`src/rtl/lcd_string_writer.sv`:
```
// Writes a latched 32-character ASCII string to a 2x16 HD44780 LCD over an 8-bit bus.
// Runs the LCD init sequence once after reset; all timing comes from cycle-count parameters.
module lcd_string_writer #(
    parameter int unsigned POWERUP_CYCLES = 750000,
    parameter int unsigned E_PULSE_CYCLES = 25,
    parameter int unsigned CMD_CYCLES     = 2500,
    parameter int unsigned CLEAR_CYCLES   = 100000
) (
    input  logic         clk,
    input  logic         rst_n,
    input  logic [255:0] ascii_string,
    input  logic         start,
    output logic         busy,
    output logic         done,
    output logic         lcd_rs,
    output logic         lcd_rw,
    output logic         lcd_e,
    output logic [7:0]   lcd_data
);

    localparam int unsigned MAX_A   = (POWERUP_CYCLES > E_PULSE_CYCLES) ? POWERUP_CYCLES : E_PULSE_CYCLES;
    localparam int unsigned MAX_B   = (CMD_CYCLES > CLEAR_CYCLES) ? CMD_CYCLES : CLEAR_CYCLES;
    localparam int unsigned MAX_CYC = (MAX_A > MAX_B) ? MAX_A : MAX_B;
    localparam int unsigned CW      = $clog2(MAX_CYC + 1);
    localparam int unsigned IW      = 6;
    localparam logic [IW-1:0] INIT_LAST = IW'(3);
    localparam logic [IW-1:0] STR_LAST  = IW'(33);

    typedef enum logic [2:0] {
        S_PWRUP,
        S_SETUP,
        S_EHI,
        S_WAIT,
        S_IDLE
    } state_e;

    state_e          state_q, state_d;
    logic [CW-1:0]   cnt_q, cnt_d;
    logic [IW-1:0]   idx_q, idx_d;
    logic            str_mode_q, str_mode_d;
    logic            pending_q, pending_d;
    logic [255:0]    str_q, str_d;
    logic            rs_q, rs_d;
    logic [7:0]      data_q, data_d;
    logic            busy_q, e_q, done_q, done_d;
    logic            load_byte;
    logic            last_byte;
    logic [CW-1:0]   wait_last;

    // {rs, data} for sequence position idx; NUL characters are shown as spaces
    function automatic logic [8:0] seq_byte(input logic str_mode, input logic [IW-1:0] idx,
                                            input logic [255:0] s);
        logic [7:0] ch;
        logic [4:0] k;
        seq_byte = 9'h000;
        ch       = 8'h00;
        k        = 5'd0;
        if (!str_mode) begin
            case (idx[1:0])
                2'd0:    seq_byte = 9'h038;
                2'd1:    seq_byte = 9'h00C;
                2'd2:    seq_byte = 9'h001;
                default: seq_byte = 9'h006;
            endcase
        end else if (idx == IW'(0)) begin
            seq_byte = 9'h080;
        end else if (idx == IW'(17)) begin
            seq_byte = 9'h0C0;
        end else begin
            k  = (idx < IW'(17)) ? 5'(idx - IW'(1)) : 5'(idx - IW'(2));
            ch = s[{~k, 3'b000} +: 8];
            seq_byte = {1'b1, (ch == 8'h00) ? 8'h20 : ch};
        end
    endfunction

    assign last_byte = str_mode_q ? (idx_q == STR_LAST) : (idx_q == INIT_LAST);
    assign wait_last = (!rs_q && data_q == 8'h01) ? CW'(CLEAR_CYCLES - 1) : CW'(CMD_CYCLES - 1);

    // Next-state logic for power-up, init list, string sequence and byte engine
    always_comb begin
        state_d    = state_q;
        cnt_d      = cnt_q;
        idx_d      = idx_q;
        str_mode_d = str_mode_q;
        pending_d  = pending_q;
        str_d      = str_q;
        rs_d       = rs_q;
        data_d     = data_q;
        done_d     = 1'b0;
        load_byte  = 1'b0;

        if (start && !str_mode_q && state_q != S_IDLE) begin
            pending_d = 1'b1;
        end

        case (state_q)
            S_PWRUP: begin
                if (cnt_q == CW'(POWERUP_CYCLES - 1)) begin
                    cnt_d      = '0;
                    idx_d      = '0;
                    str_mode_d = 1'b0;
                    state_d    = S_SETUP;
                    load_byte  = 1'b1;
                end else begin
                    cnt_d = cnt_q + CW'(1);
                end
            end
            S_SETUP: begin
                cnt_d   = '0;
                state_d = S_EHI;
            end
            S_EHI: begin
                if (cnt_q == CW'(E_PULSE_CYCLES - 1)) begin
                    cnt_d   = '0;
                    state_d = S_WAIT;
                end else begin
                    cnt_d = cnt_q + CW'(1);
                end
            end
            S_WAIT: begin
                if (cnt_q == wait_last) begin
                    cnt_d = '0;
                    if (!last_byte) begin
                        idx_d     = idx_q + IW'(1);
                        state_d   = S_SETUP;
                        load_byte = 1'b1;
                    end else if (str_mode_q) begin
                        done_d  = 1'b1;
                        state_d = S_IDLE;
                    end else if (pending_q || start) begin
                        // Init finished with a queued request: go straight into the string
                        pending_d  = 1'b0;
                        str_d      = ascii_string;
                        str_mode_d = 1'b1;
                        idx_d      = '0;
                        state_d    = S_SETUP;
                        load_byte  = 1'b1;
                    end else begin
                        state_d = S_IDLE;
                    end
                end else begin
                    cnt_d = cnt_q + CW'(1);
                end
            end
            S_IDLE: begin
                if (start) begin
                    str_d      = ascii_string;
                    str_mode_d = 1'b1;
                    idx_d      = '0;
                    cnt_d      = '0;
                    state_d    = S_SETUP;
                    load_byte  = 1'b1;
                end
            end
            default: state_d = S_PWRUP;
        endcase

        if (load_byte) begin
            {rs_d, data_d} = seq_byte(str_mode_d, idx_d, str_d);
        end
    end

    always_ff @(posedge clk or negedge rst_n) begin
        if (!rst_n) begin
            state_q    <= S_PWRUP;
            cnt_q      <= '0;
            idx_q      <= '0;
            str_mode_q <= 1'b0;
            pending_q  <= 1'b0;
            str_q      <= '0;
            rs_q       <= 1'b0;
            data_q     <= 8'h00;
            busy_q     <= 1'b1;
            e_q        <= 1'b0;
            done_q     <= 1'b0;
        end else begin
            state_q    <= state_d;
            cnt_q      <= cnt_d;
            idx_q      <= idx_d;
            str_mode_q <= str_mode_d;
            pending_q  <= pending_d;
            str_q      <= str_d;
            rs_q       <= rs_d;
            data_q     <= data_d;
            busy_q     <= (state_d != S_IDLE);
            e_q        <= (state_d == S_EHI);
            done_q     <= done_d;
        end
    end

    assign busy     = busy_q;
    assign done     = done_q;
    assign lcd_rs   = rs_q;
    assign lcd_rw   = 1'b0;
    assign lcd_e    = e_q;
    assign lcd_data = data_q;

endmodule

```
`config.mk`:
```
export PLATFORM = ihp-sg13g2
export DESIGN_NAME = lcd_string_writer
export DESIGN_NICKNAME = d
export VERILOG_FILES = /design/src/rtl/lcd_string_writer.sv
export SDC_FILE = /design/constraint.sdc
export NUM_CORES = 1
export LEC_CHECK = 0
export BUFFER_PORTS_ARGS = -buffer_cell sg13g2_buf_2
export CAP_MARGIN = 20
export CORE_MARGIN = 20
export CORE_UTILIZATION = 40
export CTS_CLUSTER_DIAMETER = 40
export DETAILED_ROUTE_END_ITERATION = 10
export PLACE_DENSITY = 0.61
export SLEW_MARGIN = 40
export SYNTH_ARGS = -nofsm -noshare
export SYNTH_HDL_FRONTEND = slang
export SYNTH_SLANG_ARGS = --single-unit
```
`constraint.sdc`:
```
create_clock -name clk -period 10.32 [get_ports clk]
set_clock_uncertainty 0.2 [all_clocks]
set_input_delay 2.064 -clock clk [delete_from_list [all_inputs] [get_ports clk]]
set_output_delay 2.064 -clock clk [all_outputs]
set_load 0.005 [all_outputs]
```
## Yosys cells after proc, flatten, opt, wreduce, memory -nomap -nowiden

Cells that the tools add are included.

| word-level totals | value |
|---|---|
| register bits | 299 |
| input bits | 259 |

| cells by class | value |
|---|---|
| add/subtract/negate cells | 4 |
| magnitude comparators | 1 |
| eq/ne operators | 17 |
| shift operators | 1 |
| mux-type cells | 57 |
| bitwise gates (word level) | 1 |
| reductions and logical operators | 12 |

Operators by type and width:

| operator | count |
|---|---|
| two-way mux 256 bit | 5 |
| one-hot mux 256 bit (2 select lines) | 1 |
| indexed part select 256 x 9 -> 8 bit | 1 |
| one-hot mux 20 bit (5 select lines) | 1 |
| two-way mux 20 bit | 4 |
| two-way mux 6 bit | 6 |
| one-hot mux 6 bit (3 select lines) | 2 |
| two-way mux 9 bit | 3 |
| two-way mux 1 bit | 22 |
| two-way mux 3 bit | 7 |
| adder 20 x 1 -> 20 bit (second input constant) | 1 |
| equality test 20 x 17 -> 1 bit | 1 |
| equality test 20 bit (second input constant) | 1 |
| equality test 20 x 5 -> 1 bit (second input constant) | 1 |
| two-way mux 17 bit | 1 |
| one-hot mux 3 bit (5 select lines) | 1 |
| equality test 3 x 2 -> 1 bit (second input constant) | 3 |
| equality test 8 x 1 -> 1 bit (second input constant) | 1 |
| zero test 8 bit | 1 |
| two-way mux 8 bit | 1 |
| adder 6 x 1 -> 6 bit (second input constant) | 1 |
| equality test 6 x 2 -> 1 bit (second input constant) | 1 |
| equality test 6 x 5 -> 1 bit (second input constant) | 1 |
| equality test 6 bit (second input constant) | 1 |
| other kinds (20) | 25 |

## Depth between registers and ports, before layout

Gate-level depths: netlist of the first run.

| logic depth | value |
|---|---|
| depth in word-level cells | 15 |
| mapped depth | 25 |

## Worst setup path after synthesis of the first run

OpenSTA, ideal clock, no wires.

| timing path | value |
|---|---|
| path type | input port to flip-flop |
| start | input start |
| end | register data_q[5], in the netlist lcd_data[5] |
| library setup time | 117 ps |
| arrival time | 4,438 ps |
| data required time | 10,003 ps |
| setup slack | 5,565 ps |
| stages | 21 |
| cell sequence | buf_1 -> nand2b_1 -> a22oi_1 -> or4_1 -> buf_4 -> and2_2 -> a221oi_1 -> buf_4 -> mux2_2 -> buf_8 -> inv_8 -> nand2b_1 -> buf_2 -> a21oi_1 -> nor2_1 -> buf_8 -> mux4_1 -> a221oi_1 -> nand4_1 -> nor4_2 -> a21o_1 |

| between the ends | value |
|---|---|
| cells in the longest elaborated chain, start to end | 15 |

Ends and longest elaborated chain:

| element | RTL line | RTL |
|---|---|---|
| start: declaration | 12 | `input logic start,` |
| logical OR 1 bit | 130 | `end else if (pending_q \|\| start) begin` |
| two-way mux 6 bit | 130 |  |
| two-way mux 6 bit | 127 | `end else if (str_mode_q) begin` |
| two-way mux 6 bit | 123 | `if (!last_byte) begin` |
| two-way mux 6 bit | 121 | `if (cnt_q == wait_last) begin` |
| one-hot mux 6 bit (3 select lines) | 96 | `case (state_q)` |
| subtractor 5 x 2 -> 5 bit (tied with other cells) | 70 | `k = (idx < IW'(17)) ? 5'(idx - IW'(1)) : 5'(idx - IW'(2));` |
| two-way mux 5 bit | 70 |  |
| NOT 5 bit | 71 | `ch = s[{~k, 3'b000} +: 8];` |
| indexed part select 256 x 9 -> 8 bit | 71 |  |
| zero test 8 bit | 72 | `seq_byte = {1'b1, (ch == 8'h00) ? 8'h20 : ch};` |
| two-way mux 8 bit | 72 |  |
| two-way mux 9 bit | 67 | `end else if (idx == IW'(17)) begin` |
| two-way mux 9 bit | 65 | `end else if (idx == IW'(0)) begin` |
| two-way mux 9 bit | 58 | `if (!str_mode) begin` |
| end signal: assignment | 184 | `data_q <= data_d;` |
| end: declaration | 44 | `logic [7:0] data_q, data_d;` |

Several ways; a longest one is shown, not always the timed one.
A chain may end at the register's enable or synchronous reset.

## Worst setup path after layout of the first run

Ends and elaborated chain as after synthesis.

==> results of run 1 <==
power by group through the flow:
stage	registers [mW]	clock network [mW]	logic, mW
3_5_place_dp	1.58	0	0.0603
3_3_place_gp	1.58	0	0.0606
2_1_floorplan	1.58	0	0.000590
4_1_cts	1.57	1.69	0.0607
6_report	1.57	1.68	0.0599
5_1_grt	1.56	1.74	0.0653
worst register-to-register path: stages, from the launching register on:
cell and delay (ps):
dfrbpq_1 180, buf_1 140, nor2_1 270, a22oi_1 150, or4_1 290, and2_2 130, a221oi_1 300, mux2_2 300
inv_8 50, nor2b_2 110, buf_1 180, o21ai_1 390, nand2_2 270, buf_1 290, mux2_1 190, mux2_1 170
a221oi_1 150, nand4_1 210, nor4_2 150, a21o_1 130
metal layers:
| metal | global-route usage (%) | vias to the layer above | wire length (um) |
|---|---|---|---|
| Metal2 | 22.6 | 5899 | 36100 |
| Metal4 | 0.0924 | 8 | 1720 |
| Metal5 | 0 | - | 70 |
| Metal3 | 16.4 | 299 | 33700 |
| Metal1 | - | 6190 | - |
layout make-up:
cell class	instances	area [sq um]	share of cell area [%]
multi-input cells	962	12700	36.0
clock buffers	88	3860	10.9
repair buffers	434	3640	10.3
flip-flops and latches	299	14600	41.4
inverters	37	221	0.626
tie cells	1	7.26	0.0205
clock inverters	35	236	0.667
state kept, by name, summed over array words and instances (netlist names):
signal / count
lcd_rs: 1
lcd_data: 8
done: 1
str_mode_q: 1
busy: 1
state_q: 3
cnt_q: 20
lcd_e: 1
idx_q: 6
str_q: 256
pending_q: 1
stage by stage:
step / power (mW) / instances / cell area (sq um) / setup slack [ps] / hold slack [ps]
floorplan: 1.58 / 1447 / 29200 / 5570 / 62.6
global placement: 1.64 / 1733 / 31200 / 4530 / 79.9
detailed placement: 1.64 / 1733 / 31200 / 4480 / 83.7
CTS: 3.31 / 1856 / 35300 / 4900 / 89.1
global route: 3.37 / 1856 / 35300 / 4580 / 102
finish: 3.31 / 1856 / 35300 / 4780 / 92.3
worst max-delay path by stage:
stage               startpoint     endpoint  slack (ps)
finish                   start  lcd_data[5]        4780
global route             start  lcd_data[5]        4580
CTS                      start  lcd_data[5]        4900
detailed placement       start  lcd_data[5]        4480
global placement         start  lcd_data[5]        4530
floorplan                start  lcd_data[5]        5570
synth_stat cells:
cell and number:
a21o_1 19, a21oi_1 58, a221oi_1 16, a22oi_1 38, and2_1 38, and2_2 2, and3_1 4, and3_2 1
and4_1 12, buf_1 54, buf_2 58, buf_4 24, buf_8 12, dfrbpq_1 299, inv_1 34, inv_2 1
inv_4 1, inv_8 1, mux2_1 312, mux2_2 1, mux4_1 27, nand2_1 65, nand2_2 2, nand2b_1 23
nand3_1 32, nand3b_1 7, nand4_1 15, nor2_1 96, nor2b_1 12, nor2b_2 2, nor3_1 44, nor3_2 3
nor4_1 27, nor4_2 2, o21ai_1 52, or2_1 12, or3_1 10, or4_1 5, tielo 1, xnor2_1 17
xor2_1 8
logic make-up after synthesis:
| kind of cell | count (synthesis) | synth area share, % |
|---|---|---|
| xor+xnor | 25 | 1.24 |
| compound gates | 183 | 6.46 |
| flops | 299 | 50.2 |
| mux | 340 | 23.0 |
| simple gates | 414 | 12.9 |
| buf+inv | 185 | 6.07 |
| other cells | 1 | 0.0249 |
==> metrics.yaml, run 1 <==
floorplanning:
  die-area_sq_mm: 0.0961
  fp.dieW_um: 310
  fp.coreArea_sq_mm: 0.0714
  io_pins: 272
  rows: 70
  initial_utilization_pct: 40.8
  die_h_um: 310
  tapCellCount: 0
sta:
  fmax_mhz: 181
  tightest_slew_ps: 645
  drv_fanout: 1
  setup-violations-final: 0
  rsz0062_at_grt: "no"
  hold_viol: 0
  slew_viol_final: 0
  totalNegativeSetupSlack_ps: 0
  layout_min_cycle_time_ps: 5540
  slew_headroom_pct: 74.3
  fin_crit_sh_pct: 53.7
global_route:
  grt.overflow.total: 0
  grt_pass1_wl_mm: 106
  first_global_vias: 13605
  grt_max_degree: 17
  grt_usage_pct: 9.62
  antenna_found_initial: 0
cts:
  cts_tree: "done"
  cts_setup_buffers: 0
  cts_buffer_depth: 3
  post_cts_resized: 0
  clk_pin_slew_ps: 20
  clkLatencyLatePin_ps: 400
  cts.sinks: 299
  holdBufCountCts: 0
  cts_root_buffer: "buf_8"
  cts_buffers: 81
  cts.htree.levels: 4
drt:
  wl_mm: 71.7
  vias: 12396
  drtIter0Drc: 664
  remaining_drc_errors: 0
  antenna_left: 0
  avgViaCountPerCell: 6.68
  dr.pass1.iters: 5
  wl_per_cell_um: 38.6
pwr:
  p_int_mw: 2.80
  combPwrFrac_pct: 1.8
  switching_share_pct: 15.2
  peakVddDrop_mv: 2.88
  leakage_nw: 2510
  powerDensity_mw_per_mm2: 93.5
  clockPowerShare_pct: 50.8
  seqPwrFrac_pct: 47.4
  p_sw_mw: 0.502
cells_and_area:
  fin_util_pct: 49.5
  antenna_cells: 0
  area_growth_pct: 21.2
  nNetsFinal: 2075
  layout_commonest_cell: "mux2_1"
  layout-drive-gt1-share_pct: 21.1
  nFillCells: 3942
  layout_common_cells: "312 x mux2_1, 299 x dfrbpq_1, 270 x buf_2"
setup_path:
  critical_path_class: "in2reg"
  path_delay_family: "simple AND/OR/NAND/NOR gates"
  critPathBufInv: 4
  critPathLaunchType: "primary input"
  critPathCaptureType: "register"
  r2r_start: "state_q[0]"
  rr_worst_depth: 19
  max_stage_delay_ps: 390
  critical_path_arrival_ps: 5620
  worstSetupPathDepth: 19
  crit_fanout: 8
  reg2reg_setup_slack_ps: 5950
  cp_cell_sequence: "buf_2, nand2b_1, a22oi_1, or4_1, and2_2, a221oi_1, mux2_2, inv_8, nor2b_2, buf_1, o21ai_1, nand2_2, buf_1, mux2_1, mux2_1, a221oi_1, nand4_1, nor4_2, a21o_1"
  slowest_stage: "o21ai_1"
  r2r_end: "lcd_data[5]"
  worstPathRequired_ps: 10400
synth:
  synth_area_leader_cell: "dfrbpq_1"
  synthesis.nets: 1706
  synth_cell_type_count: 41
  seq_area_frac_synth_pct: 50.2
  netlist_area_sq_mm: 0.0292
  avgSynthCellArea_sq_um: 20.2
  yosys_warnings: 1
  syn_inst: 1447
  yosys-top-cells-area: "dfrbpq_1 50%, mux2_1 19%, mux4_1 3.5%, nor2_1 2.4%, a21oi_1 1.8%"
  ys_ff_latch: 299
  synth_top_area_share_pct: 50.2
placed_design:
  hpwl_mm: 57.9
  gp_congestion: 0.581
  port_buffers: 270
worst_hold_path:
  hp-start: "str_q[49]"
  holdPathStages: 2
  hold_path.class: "reg2reg"
  holdPathEnd: "str_q[49]"
run:
  maxCapViolCount: 0
outcome:
  status: "complete, but fails checks"
  violations: "fanout limit"
Power figures use the tool's default switching activity.
==> run 2, diff against run 1 <==
--- a/config.mk
+++ b/config.mk
@@ -5,13 +5,14 @@
 export SDC_FILE = /design/constraint.sdc
 export NUM_CORES = 1
 export LEC_CHECK = 0
+export ABC_AREA = 1
 export BUFFER_PORTS_ARGS = -buffer_cell sg13g2_buf_2
 export CAP_MARGIN = 20
 export CORE_MARGIN = 20
 export CORE_UTILIZATION = 40
 export CTS_CLUSTER_DIAMETER = 40
 export DETAILED_ROUTE_END_ITERATION = 10
-export PLACE_DENSITY = 0.61
+export PLACE_DENSITY = 0.64
 export SLEW_MARGIN = 40
 export SYNTH_ARGS = -nofsm -noshare
 export SYNTH_HDL_FRONTEND = slang
==> constraint.sdc (replaced) <==
create_clock -name clk -period 4.97 [get_ports clk]
set_clock_uncertainty 0.2 [all_clocks]
set_input_delay 0.994 -clock clk [delete_from_list [all_inputs] [get_ports clk]]
set_output_delay 0.994 -clock clk [all_outputs]
set_load 0.005 [all_outputs]
==> run 2 against run 1 <==
Effect of this change:
- the flow still finishes with violations (fanout limit)
- count of clock-buffer cells in the layout is 9 higher
- first-iteration DRC count is 22% higher
- register-to-register slack worse by 4600 ps
- global-route usage hardly changed
- non-clock buffer count is 43 higher
- via count is 12% higher
- flip-flop and latch count stayed put
- routed wire length is 0.89% lower
- total power grew to 3.7 times the previous value
- cell count is 25% higher
- critical path type unchanged
==> metrics.yaml, run 2 <==
outcome:
  status: "complete, but fails checks"  # unchanged
  violations: "fanout limit"  # unchanged
global_route:
  grt_pass1_wl_mm: 104  # was 106 mm
  grt_usage_pct: 9.65  # was 9.62%
  first_global_vias: 14422  # was 13605
  grt.overflow.total: 0  # unchanged
  grt_max_degree: 17  # unchanged
  antenna_found_initial: 0  # unchanged
cts:
  clkLatencyLatePin_ps: 400  # about the same
  cts_setup_buffers: 0  # unchanged
  clk_pin_slew_ps: 20  # about the same
  cts_buffers: 81  # unchanged
  cts_root_buffer: "buf_8"  # unchanged
  cts_buffer_depth: 3  # unchanged
  cts.sinks: 299  # unchanged
  cts_tree: "done"  # unchanged
  holdBufCountCts: 0  # unchanged
  post_cts_resized: 0  # unchanged
  cts.htree.levels: 4  # unchanged
cells_and_area:
  nNetsFinal: 2537  # was 2075
  antenna_cells: 0  # unchanged
  largest_register_ffs: 256  # unchanged
  layout-drive-gt1-share_pct: 18.4  # was 21.1%
  fin_util_pct: 50.2  # was 49.5%
  layout_common_cells: "299 x dfrbpq_1, 273 x buf_2, 257 x nand3_1"  # was 312 x mux2_1, 299 x dfrbpq_1, 270 x buf_2
  multi_input_area_sq_mm: 0.0112  # was 0.0127 sq mm
  seq_area_sq_mm: 0.0146  # unchanged
  fin_area_sq_mm: 0.0355  # was 0.0353 sq mm
  area_growth_pct: 23.8  # was 21.2%
  layout_commonest_cell: "dfrbpq_1"  # was mux2_1
  nFillCells: 4055  # was 3942
  regMostFlops: "str_q"  # unchanged
  final-instance-count-excl-fill: 2318  # was 1856
floorplanning:
  fp.dieW_um: 308  # was 310 um
  initial_utilization_pct: 40.5  # was 40.8%
  rows: 70  # unchanged
  fp.coreArea_sq_mm: 0.0707  # was 0.0714 sq mm
  io_pins: 272  # unchanged
  die_h_um: 308  # was 310 um
  tapCellCount: 0  # unchanged
  die-area_sq_mm: 0.0947  # was 0.0961 sq mm
drt:
  antenna_left: 0  # unchanged
  avgViaCountPerCell: 5.99  # was 6.68
  wl_per_cell_um: 30.6  # was 38.6 um
  wl_mm: 71.0  # was 71.7 mm
  routedLengthmetal2_mm: 35.5  # was 36.1 mm
  dr_wl_metal3_mm: 33.5  # was 33.7 mm
  vias: 13894  # was 12396
  drtIter0Drc: 813  # was 664
  dr.pass1.iters: 5  # unchanged
  remaining_drc_errors: 0  # unchanged
  wl_metal4_mm: 2.03  # was 1.72 mm
placed_design:
  hpwl_mm: 57.0  # was 57.9 mm
  place_ws_ps: 773  # was 4480 ps
  port_buffers: 270  # unchanged
  gp_congestion: 0.541  # was 0.581
  placed_area_sq_mm: 0.0311  # was 0.0312 sq mm
  dp_cells: 2195  # was 1733
worst_hold_path:
  hold_path.class: "reg2reg"  # unchanged
setup_path:
  crit_top_cell: "nand2_2"
  critPathLaunchType: "primary input"  # unchanged
  critical_path_arrival_ps: 3920  # was 5620 ps
  critical_path_class: "in2reg"  # unchanged
  slowest_stage: "nand3_1"  # was o21ai_1
  crit_fanout: 8  # unchanged
  critPathBufInv: 5  # was 4
  worstPathRequired_ps: 5050  # was 10400 ps
  critPathCaptureType: "register"  # unchanged
  path_delay_family: "simple AND/OR/NAND/NOR gates"  # unchanged
  max_stage_delay_ps: 260  # was 390 ps
sta:
  rsz0062_at_grt: "no"  # unchanged
  fin_crit_sh_pct: 77.2
  hold_viol: 0  # unchanged
  setup-violations-final: 0  # unchanged
  slew_headroom_pct: 84.4  # was 74.3%
  layout_setup_ws_ps: 1130  # was 4780 ps
  drv_fanout: 1  # unchanged
  tightest_slew_ps: 390  # was 645 ps
  slew_viol_final: 0  # unchanged
  layout_min_cycle_time_ps: 3840
  totalNegativeSetupSlack_ps: 0  # unchanged
  fmax_mhz: 261
  timing.hold.ws_ps: 104  # was 92.3 ps
synth:
  synth_most_common_cell: "dfrbpq_1"  # was mux2_1
  synth_top_area_share_pct: 51.1  # was 50.2%
  synth_cell_type_count: 34  # was 41
  ys_ff_latch: 299  # unchanged
  seq_area_frac_synth_pct: 51.1  # was 50.2%
  yosys_warnings: 1  # unchanged
  synthTopCellsByCount: "299 x dfrbpq_1, 257 x nand3_1, 241 x nand2_1"  # was 312 x mux2_1, 299 x dfrbpq_1, 96 x nor2_1
  syn_inst: 1831  # was 1447
  avgSynthCellArea_sq_um: 15.7  # was 20.2 sq um
  ys.flop_type: "dfrbpq_1"  # unchanged
  synthesis.nets: 2090  # was 1706
  netlist_area_sq_mm: 0.0287  # was 0.0292 sq mm
  yosys-top-cells-area: "dfrbpq_1 51%, nand3_1 8.1%, nand2_1 6.1%, o21ai_1 6.0%, mux2_1 5.8%"  # was dfrbpq_1 50%, mux2_1 19%, mux4_1 3.5%, nor2_1 2.4%, a21oi_1 1.8%
  synth_area_leader_cell: "dfrbpq_1"  # unchanged
run:
  maxCapViolCount: 0  # unchanged
pwr:
  leakage_nw: 2460  # was 2510 nW
  powerDensity_mw_per_mm2: 345  # was 93.5 mW/mm^2
  peakVddDrop_mv: 7.30  # was 2.88 mV
  finalPower_mw: 12.2  # was 3.31 mW
[run 2: cell types whose count changed after synthesis, moves of 23 or more]
cell	delta
nand3_1	+225
mux4_1	-27
a22oi_1	-29
nand2b_1	+155
and2_1	-33
nor4_1	-23
nor2_1	-26
nand2_1	+176
buf_2	-29
inv_1	+186
mux2_1	-221
nor3_1	-23
o21ai_1	+139
[run 2: final cells by class]
type	count	share of cell area, %
Clock buffer	97	11.7
Multi-Input combinational cell	1188	31.6
Sequential cell	299	41.3
Clock inverter	26	0.532
Inverter	230	3.68
Tie cell	1	0.0204
Timing Repair Buffer	477	11.2
[run 2: path summary, 6_finish.rpt]
check	from	endpoint	slack (ps)	cells past startpoint
worst max-delay path	start	lcd_data[5]	1130	26
worst min-delay path	pending_q	pending_q	100	2
worst max register to register	cnt_q[11]	lcd_data[5]	1390	28
worst min register to register	pending_q	pending_q	100	2
max in group asynchronous	rst_n	str_q[107]	2670	6
min in group asynchronous	rst_n	str_q[114]	640	1
[run 2: worst min-delay path, stage by stage (launching register included)]
cell and delay (ps):
dfrbpq_1 180, a21oi_1 50, a21oi_1 30
[run 2: routing by layer]
metal   share of wire (%)  up-vias  GRT usage (%)
Metal1                  -     7108              -
Metal4                2.9        7         0.0950
Metal2                 50     6435           22.7
Metal3                 47      344           16.4
Metal5              0.059        -              0
[run 2: cells by family (layout without fill, tap and decap cells)]
| kind of cell | after synthesis | in the layout | share of synthesized area, % |
|---|---|---|---|
| flops | 299 | 299 | 51.1 |
| compound gates | 261 | 261 | 8.45 |
| xor+xnor | 7 | 7 | 0.355 |
| simple gates | 829 | 829 | 24.5 |
| buf+inv | 343 | 830 | 9.76 |
| mux | 91 | 91 | 5.76 |
| other cells | 1 | 1 | 0.0253 |
[run 2: power by group]
| part | internal [mW] | total [mW] | switching (mW) |
|---|---|---|---|
| Sequential | 4.74 | 4.91 | 0.165 |
| Combinational | 1.46 | 3.63 | 2.17 |
| Clock | 2.69 | 3.70 | 1.01 |
==> run 3, diff against run 2 <==
--- a/config.mk
+++ b/config.mk
@@ -5,14 +5,14 @@
 export SDC_FILE = /design/constraint.sdc
 export NUM_CORES = 1
 export LEC_CHECK = 0
-export ABC_AREA = 1
+export ABC_AREA = 0
 export BUFFER_PORTS_ARGS = -buffer_cell sg13g2_buf_2
 export CAP_MARGIN = 20
 export CORE_MARGIN = 20
 export CORE_UTILIZATION = 40
 export CTS_CLUSTER_DIAMETER = 40
 export DETAILED_ROUTE_END_ITERATION = 10
-export PLACE_DENSITY = 0.64
+export PLACE_DENSITY = 0.61
 export SLEW_MARGIN = 40
 export SYNTH_ARGS = -nofsm -noshare
 export SYNTH_HDL_FRONTEND = slang
==> constraint.sdc (replaced) <==
create_clock -name clk -period 3.72 [get_ports clk]
set_clock_uncertainty 0.2 [all_clocks]
set_input_delay 0.744 -clock clk [delete_from_list [all_inputs] [get_ports clk]]
set_output_delay 0.744 -clock clk [all_outputs]
set_load 0.005 [all_outputs]
==> run 3 against run 2 <==
Effect of this change:
- the run still ends with fanout limit unresolved
- cell count down 18%
- die area up 1.5%
- first-iteration DRC count down 6.9%
- sequential share of layout area down 0.96 points
- register-to-register slack worse by 1100 ps
- via count down 10%
- critical path depth down 7
- combinational power down 96%
- critical path type is now reg2reg
- critical endpoint unchanged
==> metrics.yaml, run 3 (synthesis results as in run 1) <==
outcome:
  status: "complete, but fails checks"  # unchanged
  violations: "fanout limit"  # unchanged
sta:
  layout_min_cycle_time_ps: 3430
  slew_viol_final: 0  # unchanged
  slew_headroom_pct: 82.1  # was 84.4%
  tightest_slew_ps: 450  # was 390 ps
  drv_fanout: 1  # unchanged
  timing.hold.ws_ps: 86.4  # was 104 ps
  setup-violations-final: 0  # unchanged
  totalNegativeSetupSlack_ps: 0  # unchanged
  rsz0062_at_grt: "no"  # unchanged
  hold_viol: 0  # unchanged
  fin_crit_sh_pct: 92.2
  fmax_mhz: 292
pwr:
  p_sw_mw: 1.42  # was 3.34 mW
  combPwrFrac_pct: 1.7  # was 29.7%
  seqPwrFrac_pct: 45.5  # was 40.1%
  clockPowerShare_pct: 52.8  # was 30.3%
  p_int_mw: 8.12  # was 8.89 mW
  powerDensity_mw_per_mm2: 263  # was 345 mW/mm^2
  peakVddDrop_mv: 5.62  # was 7.30 mV
  leakage_nw: 2470  # was 2460 nW
  switching_share_pct: 14.9  # was 27.3%
cts:
  cts_tree: "done"  # unchanged
  clk_pin_slew_ps: 20  # about the same
  holdBufCountCts: 0  # unchanged
  cts_root_buffer: "buf_8"  # unchanged
  cts_setup_buffers: 0  # unchanged
  post_cts_resized: 0  # unchanged
  cts.htree.levels: 4  # unchanged
  cts.sinks: 299  # unchanged
  cts_buffers: 77  # was 81
  cts_buffer_depth: 3  # unchanged
  clkLatencyLatePin_ps: 400  # about the same
cells_and_area:
  nFillCells: 3897  # was 4055
  antenna_cells: 0  # unchanged
  fin_util_pct: 50.9  # was 50.2%
  nNetsFinal: 2123  # was 2537
  layout_common_cells: "312 x mux2_1, 299 x dfrbpq_1, 298 x buf_2"  # was 299 x dfrbpq_1, 273 x buf_2, 257 x nand3_1
  layout_commonest_cell: "mux2_1"  # was dfrbpq_1
  regMostFlops: "str_q"  # unchanged
  fin_area_sq_mm: 0.0363  # was 0.0355 sq mm
  layout-drive-gt1-share_pct: 23.3  # was 18.4%
  area_growth_pct: 24.6  # was 23.8%
  largest_register_ffs: 256  # unchanged
floorplanning:
  fp.coreArea_sq_mm: 0.0714  # was 0.0707 sq mm
  die-area_sq_mm: 0.0961  # was 0.0947 sq mm
  die_h_um: 310  # was 308 um
  io_pins: 272  # unchanged
  rows: 70  # unchanged
  tapCellCount: 0  # unchanged
  initial_utilization_pct: 40.8  # was 40.5%
  fp.dieW_um: 310  # was 308 um
drt:
  remaining_drc_errors: 0  # unchanged
  dr.pass1.iters: 4  # was 5
  avgViaCountPerCell: 6.55  # was 5.99
  wl_per_cell_um: 37.8  # was 30.6 um
  antenna_left: 0  # unchanged
  drtIter0Drc: 757  # was 813
  wl_mm: 72.0  # was 71.0 mm
  vias: 12469  # was 13894
setup_path:
  rr_worst_depth: 19  # was 28
  crit_fanout: 8  # unchanged
  worstSetupPathDepth: 19  # was 26
  critical_path_arrival_ps: 3510  # was 3920 ps
  critPathLaunchType: "register"  # was primary input
  crit_top_cell: "buf_2"  # was nand2_2
  max_stage_delay_ps: 230  # was 260 ps
  critPathBufInv: 5  # unchanged
  worstPathRequired_ps: 3800  # was 5050 ps
  path_delay_family: "simple AND/OR/NAND/NOR gates"  # unchanged
  critical_path_class: "reg2reg"  # was in2reg
  cp_cell_sequence: "nor4_1, and4_1, mux2_1, buf_1, nand3_1, mux2_2, inv_8, nor2b_2, buf_2, buf_2, buf_2, mux2_1, mux4_1, nand2_1, nand4_1, nand4_1, nand3_1, nor4_2, a21o_1"
  critPathCaptureType: "register"  # unchanged
  slowest_stage: "and4_1"  # was nand3_1
global_route:
  grt_max_degree: 17  # unchanged
  first_global_vias: 13519  # was 14422
  grt.overflow.total: 0  # unchanged
  grt_usage_pct: 9.65  # about the same
  grt_pass1_wl_mm: 105  # was 104 mm
  antenna_found_initial: 0  # unchanged
placed_design:
  placed_area_sq_mm: 0.0319  # was 0.0311 sq mm
  gp_congestion: 0.576  # was 0.541
  hpwl_mm: 58.1  # was 57.0 mm
  port_buffers: 270  # unchanged
worst_hold_path:
  holdPathStages: 2  # unchanged
  hold_path.class: "reg2reg"  # unchanged
run:
  maxCapViolCount: 0  # unchanged
## run 3: cell count changes in the layout (fill, tap and decap cells not counted), moves of 139 or more
| cell | delta |
|---|---|
| nand3_1 | -225 |
| mux2_1 | +221 |
| inv_1 | -188 |
| nand2_1 | -176 |
| nand2b_1 | -155 |
| o21ai_1 | -139 |
## run 3: worst paths after layout
| path | from | endpoint | slack, ps |
|---|---|---|---|
| setup / recovery | lcd_data[7] | lcd_data[5] | 290 |
| hold / removal | str_q[104] | str_q[104] | 90 |
| setup reg to reg | lcd_data[7] | lcd_data[5] | 290 |
| hold reg to reg | str_q[104] | str_q[104] | 90 |
| max in group asynchronous | rst_n | str_q[139] | 2030 |
| min in group asynchronous | rst_n | lcd_data[2] | 560 |
## run 3: metrics by stage
stage	power, mW	setup WS, ps	std cells
2_1_floorplan	4.38	285	1447
6_report	9.55	290	1904
5_1_grt	9.73	14.0	1904
3_3_place_gp	4.54	-10.7	1785
4_1_cts	9.58	284	1904
3_5_place_dp	4.54	-6.75	1785
## run 3: worst register-to-register path, stage delays in order, from the launching register on
cell and delay [ps]:
dfrbpq_1 210, nor4_1 160, and4_1 230, mux2_1 150
buf_1 180, nand3_1 110, mux2_2 230, inv_8 50
nor2b_2 180, buf_2 190, buf_2 140, buf_2 150
mux2_1 190, mux4_1 230, nand2_1 60, nand4_1 180
nand4_1 110, nand3_1 120, nor4_2 110, a21o_1 130
## run 3: cell type report
cell class	instances	area [sq um]	area share, %
clock buffer	101	4300	11.8
clock inverter	18	134	0.369
inverter	37	221	0.609
multi-input combinational	962	12700	35.0
sequential	299	14600	40.3
tie	1	7.26	0.0200
timing repair buffer	486	4300	11.8
## run 3: layer usage
metal | GRT usage (%) | wire, um | vias to the layer above
Metal5 | 0 | 0 | -
Metal4 | 0.321 | 1850 | 0
Metal3 | 16.2 | 33800 | 245
Metal2 | 22.7 | 36400 | 5944
Metal1 | - | - | 6280
## run 3: power groups by stage
stage,sequential [mW],combinational [mW],clock (mW)
3_3_place_gp,4.37,0.162,0
6_report,4.34,0.161,5.05
5_1_grt,4.34,0.176,5.21
2_1_floorplan,4.38,0.00130,0
3_5_place_dp,4.37,0.162,0
4_1_cts,4.34,0.163,5.07
